<file path="config.mk">
export PLATFORM = ihp-sg13g2
export DESIGN_NAME = seq_gen
export DESIGN_NICKNAME = d
export VERILOG_FILES = /design/src/rtl/seq_gen.sv
export SDC_FILE = /design/constraint.sdc
export NUM_CORES = 1
export LEC_CHECK = 0
export ABC_AREA = 1
export ABC_CLOCK_PERIOD_IN_PS = 900
export BUFFER_PORTS_ARGS = -buffer_cell sg13g2_buf_2
export CORE_MARGIN = 35
export CORE_UTILIZATION = 40
export DETAILED_ROUTE_END_ITERATION = 7
export PLACE_DENSITY = 0.61
export SLEW_MARGIN = 10
export SYNTH_ARGS = -nofsm -noshare
export SYNTH_HDL_FRONTEND = slang
export SYNTH_SLANG_ARGS = --single-unit
</file>
<file path="constraint.sdc">
create_clock -name clk_i -period 0.9 [get_ports clk_i]
set_input_delay 0.135 -clock clk_i [delete_from_list [all_inputs] [get_ports clk_i]]
set_output_delay 0.135 -clock clk_i [all_outputs]
set_load 0.02 [all_outputs]
</file>
<file path="src/rtl/seq_gen.sv">
// Programmable sequence generator: an index register walks a writable lookup table and drives the entry on out_o.
// Optional one-shot mode (oneshot_i / done_o) is enabled with `define SEQ_GEN_ONESHOT_EN.
module seq_gen #(
  parameter int unsigned WIDTH = 3,
  parameter int unsigned DEPTH = 8,
  localparam int unsigned IW = (DEPTH > 2) ? $clog2(DEPTH) : 1
) (
  input  logic             clk_i,
  input  logic             rst_i,
  input  logic             enable_i,
  input  logic             dir_i,
  input  logic             clear_i,
  input  logic [IW-1:0]    last_idx_i,
  input  logic             wr_en_i,
  input  logic [IW-1:0]    wr_addr_i,
  input  logic [WIDTH-1:0] wr_data_i,
`ifdef SEQ_GEN_ONESHOT_EN
  input  logic             oneshot_i,
  output logic             done_o,
`endif
  output logic [WIDTH-1:0] out_o,
  output logic [IW-1:0]    index_o,
  output logic             wrap_o
);

  logic [WIDTH-1:0] table_q [DEPTH];
  logic [IW-1:0]    idx_q, idx_d;
  logic             wrap_q, wrap_d;
  logic [IW-1:0]    last_c;
  logic             step_en_c;

  // Out-of-range last index clamps to the final table entry.
  assign last_c = (32'(last_idx_i) > DEPTH - 1) ? IW'(DEPTH - 1) : last_idx_i;

`ifdef SEQ_GEN_ONESHOT_EN
  logic done_q, done_d;
  assign step_en_c = enable_i && !done_q;
`else
  assign step_en_c = enable_i;
`endif

  always_comb begin
    idx_d  = idx_q;
    wrap_d = 1'b0;
`ifdef SEQ_GEN_ONESHOT_EN
    done_d = done_q;
`endif
    if (clear_i) begin
      idx_d = '0;
`ifdef SEQ_GEN_ONESHOT_EN
      done_d = 1'b0;
`endif
    end else if (step_en_c) begin
      if (!dir_i) begin
        // Also recovers from an index stranded above a freshly lowered last.
        if (idx_q >= last_c) begin
          idx_d  = '0;
          wrap_d = 1'b1;
        end else begin
          idx_d = idx_q + IW'(1);
        end
      end else begin
        if (idx_q == '0) begin
          idx_d  = last_c;
          wrap_d = 1'b1;
        end else if (idx_q > last_c) begin
          idx_d = last_c;
        end else begin
          idx_d = idx_q - IW'(1);
        end
      end
`ifdef SEQ_GEN_ONESHOT_EN
      if (wrap_d && oneshot_i) begin
        done_d = 1'b1;
      end
`endif
    end
  end

  // Reset reloads the identity pattern so out_o reads 0 straight away.
  always_ff @(posedge clk_i or posedge rst_i) begin
    if (rst_i) begin
      idx_q  <= '0;
      wrap_q <= 1'b0;
      for (int i = 0; i < int'(DEPTH); i++) begin
        table_q[i] <= WIDTH'(i);
      end
    end else begin
      idx_q  <= idx_d;
      wrap_q <= wrap_d;
      if (wr_en_i && (32'(wr_addr_i) < DEPTH)) begin
        table_q[wr_addr_i] <= wr_data_i;
      end
    end
  end

`ifdef SEQ_GEN_ONESHOT_EN
  always_ff @(posedge clk_i or posedge rst_i) begin
    if (rst_i) begin
      done_q <= 1'b0;
    end else begin
      done_q <= done_d;
    end
  end

  assign done_o = done_q;
`endif

  assign out_o   = table_q[idx_q];
  assign index_o = idx_q;
  assign wrap_o  = wrap_q;

endmodule

</file>
### Word-level counts from Yosys, hierarchy flattened

Index checks and enable logic that the tools add are counted.

| storage, ports and cells | value |
|---|---|
| output and inout bits | 7 |
| register bits after elaboration | 28 |
| input bits | 15 |

| cells by class | value |
|---|---|
| reductions and logical operators | 3 |
| add/sub/neg operators | 2 |
| magnitude comparators | 5 |
| bitwise gates (word level) | 2 |
| mux-type cells | 17 |

Operator list:

| cell | count |
|---|---|
| $mux 3 | 9 |
| $bwmux 24 | 1 |
| $bmux 3 s3 | 1 |
| $demux 3 s3 | 1 |
| $ge 4x4->1 const B | 2 |
| $not 3->4 | 2 |
| $mux 1 | 5 |
| $lt 4x1->1 const B | 1 |
| $add 3x1->3 const B | 1 |
| $ge 3x3->1 | 1 |
| $gt 3x3->1 | 1 |
| $logic_not 3->1 | 1 |
| $sub 3x1->3 const B | 1 |
| $reduce_bool 2->1 | 1 |
| $logic_and 1x1->1 | 1 |

### Depth between registers and ports, before layout

Gate-level depths: netlist of the first run.

| logic depth | value |
|---|---|
| depth in word-level cells | 6 |
| gate-level depth with buffers | 13 |
| mapped depth without buffers | 12 |

### Worst setup path before layout of the first run

No wires, ideal clock.

| timing path | value |
|---|---|
| path type | flip-flop to output port |
| from | register idx_q[1] (netlist: index_o[1]) |
| to | output port out_o[2] |
| setup slack | -0.100 ns |
| stages on the path, launching flop included | 7 |
| arrival | 0.865 ns |
| path through | dfrbpq_1 -> inv_4 -> nor2_1 -> inv_1 -> o21ai_1 -> nor3_1 -> a22oi_1 |

| on the way | value |
|---|---|
| word-level cells in the longest chain between the ends | 4 |

Ends and longest elaborated chain:

| what | line | source |
|---|---|---|
| start, declared | 27 | `logic [IW-1:0] idx_q, idx_d;` |
| start signal, assigned | 89 | `idx_q <= idx_d;` |
| $not 3->4 (implied by the code) | 109 | `assign out_o = table_q[idx_q];` |
| $bmux 3 s3 | 109 |  |
| $mux 3 (implied by the code) (2 in series) | 109 |  |
| end, declared | 21 | `output logic [WIDTH-1:0] out_o,` |

No other way between the ends. The select of a mux whose other input is x is not followed.

### Final worst setup path of the first run

| timing path | value |
|---|---|
| from | register idx_q[1] (netlist: index_o[1]) |
| to | output port out_o[0] |

Same word-level chain as after synthesis.

==> flow_summary.rst, run 1 <==
.. list-table::
   :header-rows: 1

   * - Metric
     - Value
   * - Top FF cell, synth
     - dfrbpq_1
   * - Final Critical Period
     - 1179 ps
   * - Final weighted congestion of routability-driven global placement
     - around 0.50
   * - Remaining antenna violation count after routing
     - 0
   * - Post-Place Cells
     - roughly 230
   * - Clock buffer count from CTS
     - 5
   * - Crit path DAT
     - about 1000 ps
   * - DIE AREA
     - 23030 sq um
   * - Clock root buffer master
     - buf_4
   * - IO Port Bufs
     - 21
   * - Lkg Pwr
     - between 150 and 200 nW
   * - Most common cell in the netlist
     - nand2_1
   * - Capturing element type of the critical path
     - output pin
   * - Sequential cell area fraction in the yosys report
     - between 50% and 60%
   * - Routed length per placed instance
     - around 24 um
   * - Overall track demand over capacity in global routing
     - under 10%
   * - Number of iterations in the first detailed-routing pass
     - 4
   * - Nets@finish
     - around 250
   * - Detailed-route vias per instance
     - 5.888
   * - Via count of the first global-routing pass
     - 1453
   * - Top-Level Pins
     - 22
   * - Starting density of the core
     - between 40% and 50%
   * - Number of failing hold endpoints at the final stage
     - 0
   * - Wire length of the first global-routing pass
     - just under 9000 um
   * - Core Area
     - 6169 sq um
   * - Most frequent cells after synthesis
     - nand2_1, dfrbpq_1, o21ai_1, inv_1, nor2_1
   * - Yosys reg bits
     - 28
   * - Fraction of layout cells with a size suffix above 1
     - a little under a quarter
   * - Final global-route overflow total
     - 0
   * - Area Overhead vs Synth
     - 19.88%
   * - Wire length after detailed routing
     - just under 6000 um
   * - Syn_area_per_cell
     - about 15 sq um
   * - X dimension of the die
     - around 150 um
   * - DIE HEIGHT
     - around 150 um
   * - Violations in the final reports
     - setup timing
   * - Number of non-filler instances in the completed layout
     - 240
   * - Pins over their fanout limit
     - 0
   * - Warnings, synthesis
     - 1
   * - Sink count of the clock tree
     - 28
   * - Row Count
     - 20
   * - Final setup margin
     - -278.6 ps
   * - Status
     - finished with violations
   * - Number of antenna violations at the first check in global routing
     - 0
   * - Max-slew violation total from the final report
     - 0
   * - Largest net degree at the start of global routing
     - 9
   * - Max-cap violations
     - 0
   * - CP Class
     - register to output pin
   * - Setup repair after global routing missed its margin
     - yes
   * - Critical path launch point type
     - register
   * - Total power per unit cell area
     - approximately 950 nW/um^2
   * - Worst-case headroom to the max-slew limit
     - roughly nine tenths
   * - Share of the clock period used by the worst path after layout
     - 131.0%
   * - Transition at the pin with the smallest max-transition slack
     - roughly 200 ps
   * - ANT cells
     - 0
   * - Count of inserted tapcells
     - 0
   * - Biggest area consumer among synthesized cells
     - dfrbpq_1
   * - Peak Freq
     - 848.4 MHz
   * - Number of distinct standard cells referenced by the synthesized netlist
     - 21
   * - Summed instance area of the synthesized netlist
     - about 2700 sq um
   * - Min-delay worst type
     - input pin to register
   * - Worst Setup SP
     - index_o[1]
   * - Crit path required time
     - 760 ps
   * - Clock slew seen by the registers of the worst setup and hold paths
     - roughly 50 ps
   * - Setup TNS
     - -1423 ps
   * - 1st-iter DRT viols
     - 83
   * - Latest clock arrival within the worst-skew pair
     - ~200 ps
   * - Number of endpoints failing setup at the final stage
     - 7
   * - Launch point of the worst reg-to-reg path
     - index_o[1]
   * - Synthesized Nets
     - ~190
   * - Worst clock skew
     - approximately 0.13 ps
   * - Biggest fanout along the worst timing path
     - 7
   * - DR vias
     - approximately 1400
   * - Peak supply drop
     - ~0.011 V
   * - H-tree lvl count
     - 2
   * - Largest cells by area after synthesis
     - dfrbpq_1, nand2_1, o21ai_1
   * - Hold Startpoint
     - wr_data_i[1]
   * - Maximum clock path buffer count
     - 2
   * - Final routed DRC violation total
     - 0
   * - Syn Inst Count
     - between 150 and 200
   * - CTS tree
     - done
   * - Post-detail-place hpwl
     - ~4500 um
   * - Share of Yosys cell area claimed by the top area cell type
     - around half
## path summary, 6_finish.rpt
path	to	slack [ps]	cells past startpoint
max reg2reg	index_o[0]	-170	10
min reg2reg	table_q[11]	290	2
min	table_q[16]	90	2
min in group asynchronous	table_q[0]	310	2
max	out_o[0]	-280	6
max in group asynchronous	table_q[13]	380	3
## placed cells by master (no fill, tap or decap)
| cell | instances |
|---|---|
| nand2_1 | 41 |
| buf_1 | 31 |
| buf_2 | 27 |
| dfrbpq_1 | 25 |
| o21ai_1 | 24 |
| inv_1 | 16 |
| nor2_1 | 9 |
| nand2_2 | 8 |
| a21oi_1 | 7 |
| nor2_2 | 7 |
| a22oi_1 | 7 |
| nand3_1 | 5 |
| nand2b_1 | 5 |
| buf_4 | 5 |
| nor3_1 | 4 |
| a221oi_1 | 4 |
| inv_2 | 3 |
| dfrbpq_2 | 3 |
| nor2b_1 | 2 |
| nand4_1 | 2 |
| and3_1 | 2 |
| inv_4 | 1 |
| inv_8 | 1 |
| xnor2_1 | 1 |
## metrics by stage
| stage | util [%] | hold slack, ps | power [mW] | area (sq um) | setup slack (ps) |
|---|---|---|---|---|---|
| floorplan | - | 207.1 | 2.333 | 2684 | -20.47 |
| global placement | 49.26 | 281.5 | 2.511 | 3039 | -44.46 |
| detailed placement | 49.26 | 284.7 | 2.523 | 3039 | -61.07 |
| CTS | 51.26 | 81.79 | 3.029 | 3163 | -277.1 |
| global route | 51.97 | 79.38 | 3.154 | 3206 | -344.8 |
| finish | 51.97 | 91.24 | 3.034 | 3206 | -278.6 |
## layout make-up
class	count	area, sq um
fillers	377	2963
repair buffers	55	448.2
inverters	21	137.9
multi-input cells	128	1149
clock buffers	8	94.35
flip-flops and latches	28	1377
## registers in the layout, summed over array words and instances (netlist names)
register	cells
table_q	24
wrap_o	1
index_o	3
## critical path, cell delays in order (launching register included)
cell and delay, ps:
dfrbpq_2 230, buf_1 90, nor2_2 120, nand2b_1 80, and3_1 90, a22oi_1 100, buf_2 140
## repair_timing
item | CTS | global route
hold buffers | 0 | 0
resized for setup | 0 | 10
setup buffers | 4 | 2
pin swaps | 4 | 10
setup endpoints to repair | 6 | 8
endpoints found under the hold margin | 0 | 0
## power by group
part           total (mW)  internal [mW]  switching (mW)
registers            2.03           1.95          0.0796
clock network       0.504          0.243           0.261
logic               0.502          0.212           0.290
## cells by family after synthesis
group,Yosys count,share of synthesized area (%)
simple gates,85,25.92
compound gates,42,15.53
flops,28,51.29
buf+inv,22,6.717
xor+xnor,1,0.5428
## routing by layer
layer	GRT usage [%]	vias to the layer above	wire [um]
Metal5	0	-	0
Metal4	0	0	156
Metal3	6.101	25	2721
Metal2	7.199	651	2914
Metal1	-	737	-
Power figures use the tool's default switching activity.
==> run 2: changes to the inputs <==
--- a/config.mk
+++ b/config.mk
@@ -10,8 +10,11 @@
 export BUFFER_PORTS_ARGS = -buffer_cell sg13g2_buf_2
 export CORE_MARGIN = 35
 export CORE_UTILIZATION = 40
+export CTS_BUF_LIST = sg13g2_buf_16
+export CTS_CLUSTER_DIAMETER = 80
 export DETAILED_ROUTE_END_ITERATION = 7
 export PLACE_DENSITY = 0.61
+export REMOVE_ABC_BUFFERS = 1
 export SLEW_MARGIN = 10
 export SYNTH_ARGS = -nofsm -noshare
 export SYNTH_HDL_FRONTEND = slang
==> flow_summary.rst, run 2 (same netlist as run 1, synthesis figures left out) <==
.. list-table::
   :header-rows: 1

   * - Metric
     - Value
   * - Overall track demand over capacity in global routing
     - 3.410% (was 3.302%)
   * - Setup repair after global routing missed its margin
     - yes (unchanged)
   * - DR vias
     - 1412 (was 1413)
   * - Status
     - finished with violations (unchanged)
   * - Clock slew seen by the registers of the worst setup and hold paths
     - 20 ps (was 50 ps)
   * - Number of endpoints failing setup at the final stage
     - 7 (unchanged)
   * - Peak supply drop
     - 0.01791 V (was 0.01084 V)
   * - CTS tree
     - done (unchanged)
   * - Total power per unit cell area
     - 1088 nW/um^2 (was 946.2 nW/um^2)
   * - Largest net degree at the start of global routing
     - 9 (unchanged)
   * - Area Overhead vs Synth
     - 27.41% (was 19.88%)
   * - ANT cells
     - 0 (unchanged)
   * - Fraction of layout cells with a size suffix above 1
     - 22.54% (was 22.92%)
   * - DIE AREA
     - 23030 sq um (unchanged)
   * - Launch point of the worst reg-to-reg path
     - index_o[1] (unchanged)
   * - DIE HEIGHT
     - 151.8 um (unchanged)
   * - Share of the clock period used by the worst path after layout
     - 123.8% (was 131.0%)
   * - Peak Freq
     - 897.3 MHz (was 848.4 MHz)
   * - Clock root buffer master
     - buf_16 (was buf_4)
   * - Number of failing hold endpoints at the final stage
     - 0 (unchanged)
   * - Worst-case headroom to the max-slew limit
     - 93.26% (was 91.89%)
   * - Reg2Reg Depth
     - 10 (unchanged)
   * - Transition at the pin with the smallest max-transition slack
     - 169.0 ps (was 203.4 ps)
   * - Filler instances
     - 355 (was 377)
   * - Routed wire length on Metal3
     - 2792 um (was 2721 um)
   * - Pins over their fanout limit
     - 0 (unchanged)
   * - Hold Buf Count CTS
     - 0 (unchanged)
   * - Max-slew violation total from the final report
     - 0 (unchanged)
   * - Hold Startpoint
     - wr_data_i[0] (was wr_data_i[1])
   * - Crit path DAT
     - 980 ps (was 1040 ps)
   * - Worst reg2reg endpoint
     - index_o[0] (unchanged)
   * - Clock buffer count from CTS
     - 5 (unchanged)
   * - Maximum clock path buffer count
     - 2 (unchanged)
   * - Final setup margin
     - -214.4 ps (was -278.6 ps)
   * - X dimension of the die
     - 151.8 um (unchanged)
   * - Routed length per placed instance
     - 24.07 um (was 24.13 um)
   * - Min-delay worst type
     - input pin to register (unchanged)
   * - H-tree lvl count
     - 2 (unchanged)
   * - Biggest fanout along the worst timing path
     - 7 (unchanged)
   * - Row Count
     - 20 (unchanged)
   * - Lkg Pwr
     - 192.6 nW (was 198.1 nW)
   * - Critical path launch point type
     - register (unchanged)
   * - Count of inserted tapcells
     - 0 (unchanged)
   * - Via count of the first global-routing pass
     - 1480 (was 1453)
   * - Leading cell type in the layout, fill and taps excluded
     - nand2_1 (unchanged)
   * - Register with the most flip-flops
     - table_q (unchanged)
   * - Final weighted congestion of routability-driven global placement
     - 0.4993 (was 0.4972)
   * - Utilization of the core after routing
     - 55.24% (was 51.97%)
   * - Final Critical Period
     - 1114 ps (was 1179 ps)
   * - Crit path required time
     - 760 ps (about the same)
   * - Violations in the final reports
     - setup timing (unchanged)
   * - Number of flip-flops in the largest register
     - 24 (unchanged)
   * - Top-Level Pins
     - 22 (unchanged)
   * - Post-detail-place hpwl
     - 4788 um (was 4527 um)
   * - Wire length of the first global-routing pass
     - 9194 um (was 8856 um)
   * - IO Port Bufs
     - 21 (unchanged)
   * - Number of cells traversed by the worst hold path
     - 2 (unchanged)
   * - Final global-route overflow total
     - 0 (unchanged)
   * - Max-cap violations
     - 0 (unchanged)
   * - Worst clock skew
     - 0.5836 ps (was 0.1282 ps)
   * - Remaining antenna violation count after routing
     - 0 (unchanged)
   * - Wire length after detailed routing
     - 5872 um (was 5792 um)
   * - Number of antenna violations at the first check in global routing
     - 0 (unchanged)
   * - Highest metal layer with signal wires
     - Metal4 (unchanged)
   * - 1st-iter DRT viols
     - 78 (was 83)
   * - Starting density of the core
     - 43.35% (unchanged)
   * - CP Class
     - register to output pin (unchanged)
   * - Latest clock arrival within the worst-skew pair
     - 130 ps (was 200 ps)
   * - Metal4 routed wirelength
     - 88 um (was 156 um)
   * - Final routed DRC violation total
     - 0 (unchanged)
   * - Setup TNS
     - -1027 ps (was -1423 ps)
   * - Core Area
     - 6169 sq um (unchanged)
   * - Hold Crit Endpoint
     - table_q[6] (was table_q[16])
   * - Sink count of the clock tree
     - 28 (unchanged)
   * - Metal2 layer wirelength in the final routing
     - 2991 um (was 2914 um)
   * - Commonest cells after routing, fill and taps aside
     - nand2_1, buf_1, buf_2, dfrbpq_1, o21ai_1 (unchanged)
   * - Detailed-route vias per instance
     - 5.787 (was 5.888)
   * - Number of iterations in the first detailed-routing pass
     - 4 (unchanged)
   * - Nets@finish
     - 261 (was 254)
   * - Capturing element type of the critical path
     - output pin (unchanged)
   * - R2R setup slack
     - -130 ps (was -170 ps)
[run 2: worst max-delay path by stage]
stage,from,endpoint,depth (start not counted)
floorplan,index_o[1],out_o[2],6
global placement,index_o[1],out_o[2],6
detailed placement,index_o[1],out_o[1],8
global route,index_o[0],out_o[1],8
CTS,index_o[0],out_o[1],8
finish,index_o[1],out_o[2],7
[run 2: repair_timing]
action / 4_1_cts / 5_1_grt
gates resized for setup: 6 / 5
pin swaps: 4 / 6
setup buffers: 7 / 1
setup endpoints to repair: 7 / 8
[run 2: power by group]
group,switching [mW],internal (mW)
clock,0.339,0.809
combinational,0.286,0.230
sequential,0.0840,1.96
[run 2: routing by layer]
layer | up-vias | global-route usage (%)
Metal5 | - | 0
Metal4 | 0 | 0
Metal3 | 21 | 6.056
Metal2 | 643 | 7.743
Metal1 | 748 | -
[run 2: area by class of cell]
type	count	area [sq um]	area share [%]
Sequential cell	28	1377	40.42
Multi-Input combinational cell	128	1134	33.28
Clock buffer	5	226.8	6.656
Timing Repair Buffer	62	529.8	15.55
Inverter	21	139.7	4.100
[run 2: worst max-delay path, cell delays in order (launching register included)]
cell	delay, ps
dfrbpq_2	210
buf_1	90
nor2_2	130
nand2_1	80
o21ai_1	60
nor3_1	70
a22oi_1	90
buf_2	130
[run 2: through the flow]
| step | worst slack [ps] | hold WS [ps] | cell area [sq um] | total power [mW] | instances |
|---|---|---|---|---|---|
| after global placement | -97.72 | 279.7 | 3084 | 2.518 | 231 |
| after global routing | -277.2 | 153.1 | 3407 | 3.834 | 244 |
| after CTS | -188.2 | 151.4 | 3378 | 3.716 | 243 |
| after detailed placement | -122.4 | 285.5 | 3084 | 2.540 | 231 |
| final | -214.4 | 160.5 | 3407 | 3.707 | 244 |
| after floorplan | -100.2 | 207.1 | 2629 | 2.319 | 177 |
==> run 3: changes to the inputs <==
--- a/config.mk
+++ b/config.mk
@@ -6,14 +6,14 @@
 export NUM_CORES = 1
 export LEC_CHECK = 0
 export ABC_AREA = 1
-export ABC_CLOCK_PERIOD_IN_PS = 900
+export ABC_CLOCK_PERIOD_IN_PS = 1300
 export BUFFER_PORTS_ARGS = -buffer_cell sg13g2_buf_2
 export CORE_MARGIN = 35
 export CORE_UTILIZATION = 40
 export CTS_BUF_LIST = sg13g2_buf_16
 export CTS_CLUSTER_DIAMETER = 80
 export DETAILED_ROUTE_END_ITERATION = 7
-export PLACE_DENSITY = 0.61
+export PLACE_DENSITY = 0.59
 export REMOVE_ABC_BUFFERS = 1
 export SLEW_MARGIN = 10
 export SYNTH_ARGS = -nofsm -noshare
==> constraint.sdc (replaced) <==
create_clock -name clk_i -period 1.3 [get_ports clk_i]
set_input_delay 0.195 -clock clk_i [delete_from_list [all_inputs] [get_ports clk_i]]
set_output_delay 0.195 -clock clk_i [all_outputs]
set_load 0.02 [all_outputs]
==> flow_summary.rst, run 3 (same netlist as run 1, synthesis figures left out) <==
.. list-table::
   :header-rows: 1

   * - Metric
     - Value
   * - Status
     - finished clean (was finished with violations)
   * - Crit path required time
     - 1110 ps (was 760 ps)
   * - R2R setup slack
     - 270 ps (was -130 ps)
   * - Post-detail-place hpwl
     - 4524 um (was 4788 um)
   * - Via count of the first global-routing pass
     - 1359 (was 1480)
   * - Number of non-filler instances in the completed layout
     - 213 (was 244)
   * - Filler instances
     - 365 (was 355)
   * - Sink count of the clock tree
     - 28 (unchanged)
   * - Min-delay worst type
     - input pin to register (unchanged)
   * - Final Critical Period
     - approximately 1200 ps
   * - Reg2Reg Depth
     - 9 (was 10)
   * - Number of failing hold endpoints at the final stage
     - 0 (unchanged)
   * - Metal2 layer wirelength in the final routing
     - 2863 um (was 2991 um)
   * - Leading cell type in the layout, fill and taps excluded
     - nand2_1 (unchanged)
   * - Setup TNS
     - 0 ps (was -1027 ps)
   * - Hold Startpoint
     - wr_data_i[0] (unchanged)
   * - CP Class
     - register to output pin (unchanged)
   * - Row Count
     - 20 (unchanged)
   * - Number of cells traversed by the worst hold path
     - 2 (unchanged)
   * - Final global-route overflow total
     - 0 (unchanged)
   * - Pins over their fanout limit
     - 0 (unchanged)
   * - Worst clock skew
     - 0.06233 ps (was 0.5836 ps)
   * - Proportion of power drawn by combinational gates
     - 12.3% (was 13.9%)
   * - Number of antenna violations at the first check in global routing
     - 0 (unchanged)
   * - IO Port Bufs
     - 21 (unchanged)
   * - Core Area
     - 6169 sq um (unchanged)
   * - 1st-iter DRT viols
     - 97 (was 78)
   * - Final weighted congestion of routability-driven global placement
     - 0.4935 (was 0.4993)
   * - DR vias
     - 1300 (was 1412)
   * - ANT cells
     - 0 (unchanged)
   * - Ordered list of cells on the worst path
     - inv_4 > nor2_2 > a22oi_1 > and3_1 > a22oi_1 > buf_2 (was buf_1 > nor2_2 > nand2_1 > o21ai_1 > nor3_1 > a22oi_1 > buf_2)
   * - Starting density of the core
     - 43.35% (unchanged)
   * - Share of the clock period used by the worst path after layout
     - 93.29%
   * - Capturing element type of the critical path
     - output pin (unchanged)
   * - Max-slew violation total from the final report
     - 0 (unchanged)
   * - Biggest fanout along the worst timing path
     - 6 (was 7)
   * - Reported net switching power
     - 467.8 uW (was 709.7 uW)
   * - Remaining antenna violation count after routing
     - 0 (unchanged)
   * - Post-Place Cells
     - 208 (was 231)
   * - Clock root buffer master
     - buf_16 (unchanged)
   * - Transition at the pin with the smallest max-transition slack
     - 394.6 ps (was 169.0 ps)
   * - Routed wire length on Metal3
     - 2598 um (was 2792 um)
   * - Clock group share of total power
     - 31.4% (was 31.0%)
   * - Fraction of layout cells with a size suffix above 1
     - 18.31% (was 22.54%)
   * - Wire length after detailed routing
     - 5489 um (was 5872 um)
   * - Commonest cells after routing, fill and taps aside
     - nand2_1, dfrbpq_1, o21ai_1, buf_2, inv_1 (was nand2_1, buf_1, buf_2, dfrbpq_1, o21ai_1)
   * - Max-cap violations
     - 0 (unchanged)
   * - Lkg Pwr
     - 206.6 nW (was 192.6 nW)
   * - Largest delay share family, worst path
     - flip-flops (was simple AND/OR/NAND/NOR gates)
   * - Clock slew seen by the registers of the worst setup and hold paths
     - 20 ps (about the same)
   * - Number of endpoints failing setup at the final stage
     - 0 (was 7)
   * - Register with the most flip-flops
     - table_q (unchanged)
   * - Switching power share of the total
     - 18.65% (was 19.14%)
   * - Routed length per placed instance
     - 25.77 um (was 24.07 um)
   * - Top-Level Pins
     - 22 (unchanged)
   * - Total power per unit cell area
     - 802.8 nW/um^2 (was 1088 nW/um^2)
   * - Final routed DRC violation total
     - 0 (unchanged)
   * - Peak supply drop
     - 0.005627 V (was 0.01791 V)
   * - CTS tree
     - done (unchanged)
   * - Maximum clock path buffer count
     - 2 (unchanged)
   * - Latest clock arrival within the worst-skew pair
     - 130 ps (about the same)
   * - DIE AREA
     - 23030 sq um (unchanged)
   * - Peak Freq
     - 824.6 MHz
   * - Sum of internal, switching and leakage power
     - 2.508 mW (was 3.707 mW)
   * - H-tree lvl count
     - 2 (unchanged)
   * - Place WS
     - 132.5 ps (was -122.4 ps)
   * - Wire length of the first global-routing pass
     - 8625 um (was 9194 um)
   * - Slowest library cell on the worst path
     - dfrbpq_1 (was dfrbpq_2)
   * - Hold Crit Endpoint
     - table_q[0] (was table_q[6])
   * - Worst reg2reg endpoint
     - index_o[1] (was index_o[0])
   * - Count of inserted tapcells
     - 0 (unchanged)
   * - Int Power
     - 2.040 mW (was 2.997 mW)
   * - X dimension of the die
     - 151.8 um (unchanged)
   * - Setup repair after global routing missed its margin
     - no (was yes)
   * - Crit path DAT
     - 1020 ps (was 980 ps)
   * - Detailed-route vias per instance
     - 6.103 (was 5.787)
   * - Nets@finish
     - 230 (was 261)
   * - Utilization of the core after routing
     - 50.65% (was 55.24%)
   * - Number of iterations in the first detailed-routing pass
     - 4 (unchanged)
   * - Seq pwr share
     - 56.3% (was 55.1%)
   * - Worst-case headroom to the max-slew limit
     - 84.26% (was 93.26%)
   * - Combined buffer and inverter count along the critical path
     - 2 (unchanged)
   * - Clock buffer count from CTS
     - 5 (unchanged)
   * - Critical path launch point type
     - register (unchanged)
   * - Metal4 routed wirelength
     - 27 um (was 88 um)
   * - Overall track demand over capacity in global routing
     - 3.269% (was 3.410%)
   * - Highest metal layer with signal wires
     - Metal4 (unchanged)
   * - Final setup margin
     - 87.28 ps (was -214.4 ps)
   * - Largest net degree at the start of global routing
     - 9 (unchanged)
   * - Number of flip-flops in the largest register
     - 24 (unchanged)
   * - Longest individual stage delay on the worst path
     - 270 ps (was 210 ps)
   * - Launch point of the worst reg-to-reg path
     - index_o[1] (unchanged)
   * - DIE HEIGHT
     - 151.8 um (unchanged)
   * - Area Overhead vs Synth
     - 16.83% (was 27.41%)
   * - Most frequent cell on the critical path
     - a22oi_1
[run 3: cell types whose count changed in the layout (fill, tap and decap cells not counted), sizes merged]
cell and change:
buf -31
[run 3: how the worst max path moves through the flow]
| stage | end | startpoint | depth (start not counted) | slack, ps |
|---|---|---|---|---|
| 2_1_floorplan | out_o[2] | index_o[1] | 6 | 240 |
| 3_3_place_gp | out_o[2] | index_o[1] | 7 | 200 |
| 3_5_place_dp | out_o[0] | index_o[1] | 6 | 130 |
| 4_1_cts | out_o[1] | index_o[0] | 7 | 60 |
| 5_1_grt | out_o[2] | index_o[1] | 6 | 20 |
| 6_report | out_o[0] | index_o[1] | 6 | 90 |
[run 3: through the flow]
stage / hold slack (ps) / cell area [sq um]
detailed placement: 285.7 / 2892
finish: 219.2 / 3124
floorplan: 265.7 / 2629
CTS: 208.5 / 3123
global route: 214.0 / 3124
global placement: 284.7 / 2892
[run 3: layout make-up]
cell class                      count  area [sq um]  area share (%)
Multi-Input combinational cell    128          1127           36.06
Clock buffer                        5         226.8           7.259
Inverter                           21         134.3           4.297
Sequential cell                    28          1374           43.96
Timing Repair Buffer               31         263.1           8.420
[run 3: layer usage]
layer | track usage (%) | vias up
Metal1 | - | 684
Metal2 | 7.518 | 603
Metal3 | 5.730 | 13
Metal4 | 0 | 0
Metal5 | 0 | -
[run 3: repair_timing]
item                                    in CTS  in global routing
pin swaps                                    0                  0
gates resized for setup                      1                  1
setup buffers                                0                  0
gates cloned                                 0                  0
endpoints found under the setup margin       3                  2
hold buffers                                 0                  0
[run 3: worst reg2reg max path, stage by stage (launching register included)]
cell	delay, ps
dfrbpq_1	240
inv_4	60
nor2_2	40
nor2_2	70
inv_1	40
o21ai_1	140
nand2_2	90
o21ai_1	120
nand2_1	60
nand2_1	40
[run 3: power groups by stage]
| stage | registers (mW) | clock network, mW | logic (mW) |
|---|---|---|---|
| 6_report | 1.41 | 0.789 | 0.309 |
| 5_1_grt | 1.42 | 0.832 | 0.348 |
| 4_1_cts | 1.41 | 0.803 | 0.311 |
| 3_5_place_dp | 1.42 | 0 | 0.309 |
| 3_3_place_gp | 1.42 | 0 | 0.300 |
| 2_1_floorplan | 1.40 | 0 | 0.202 |
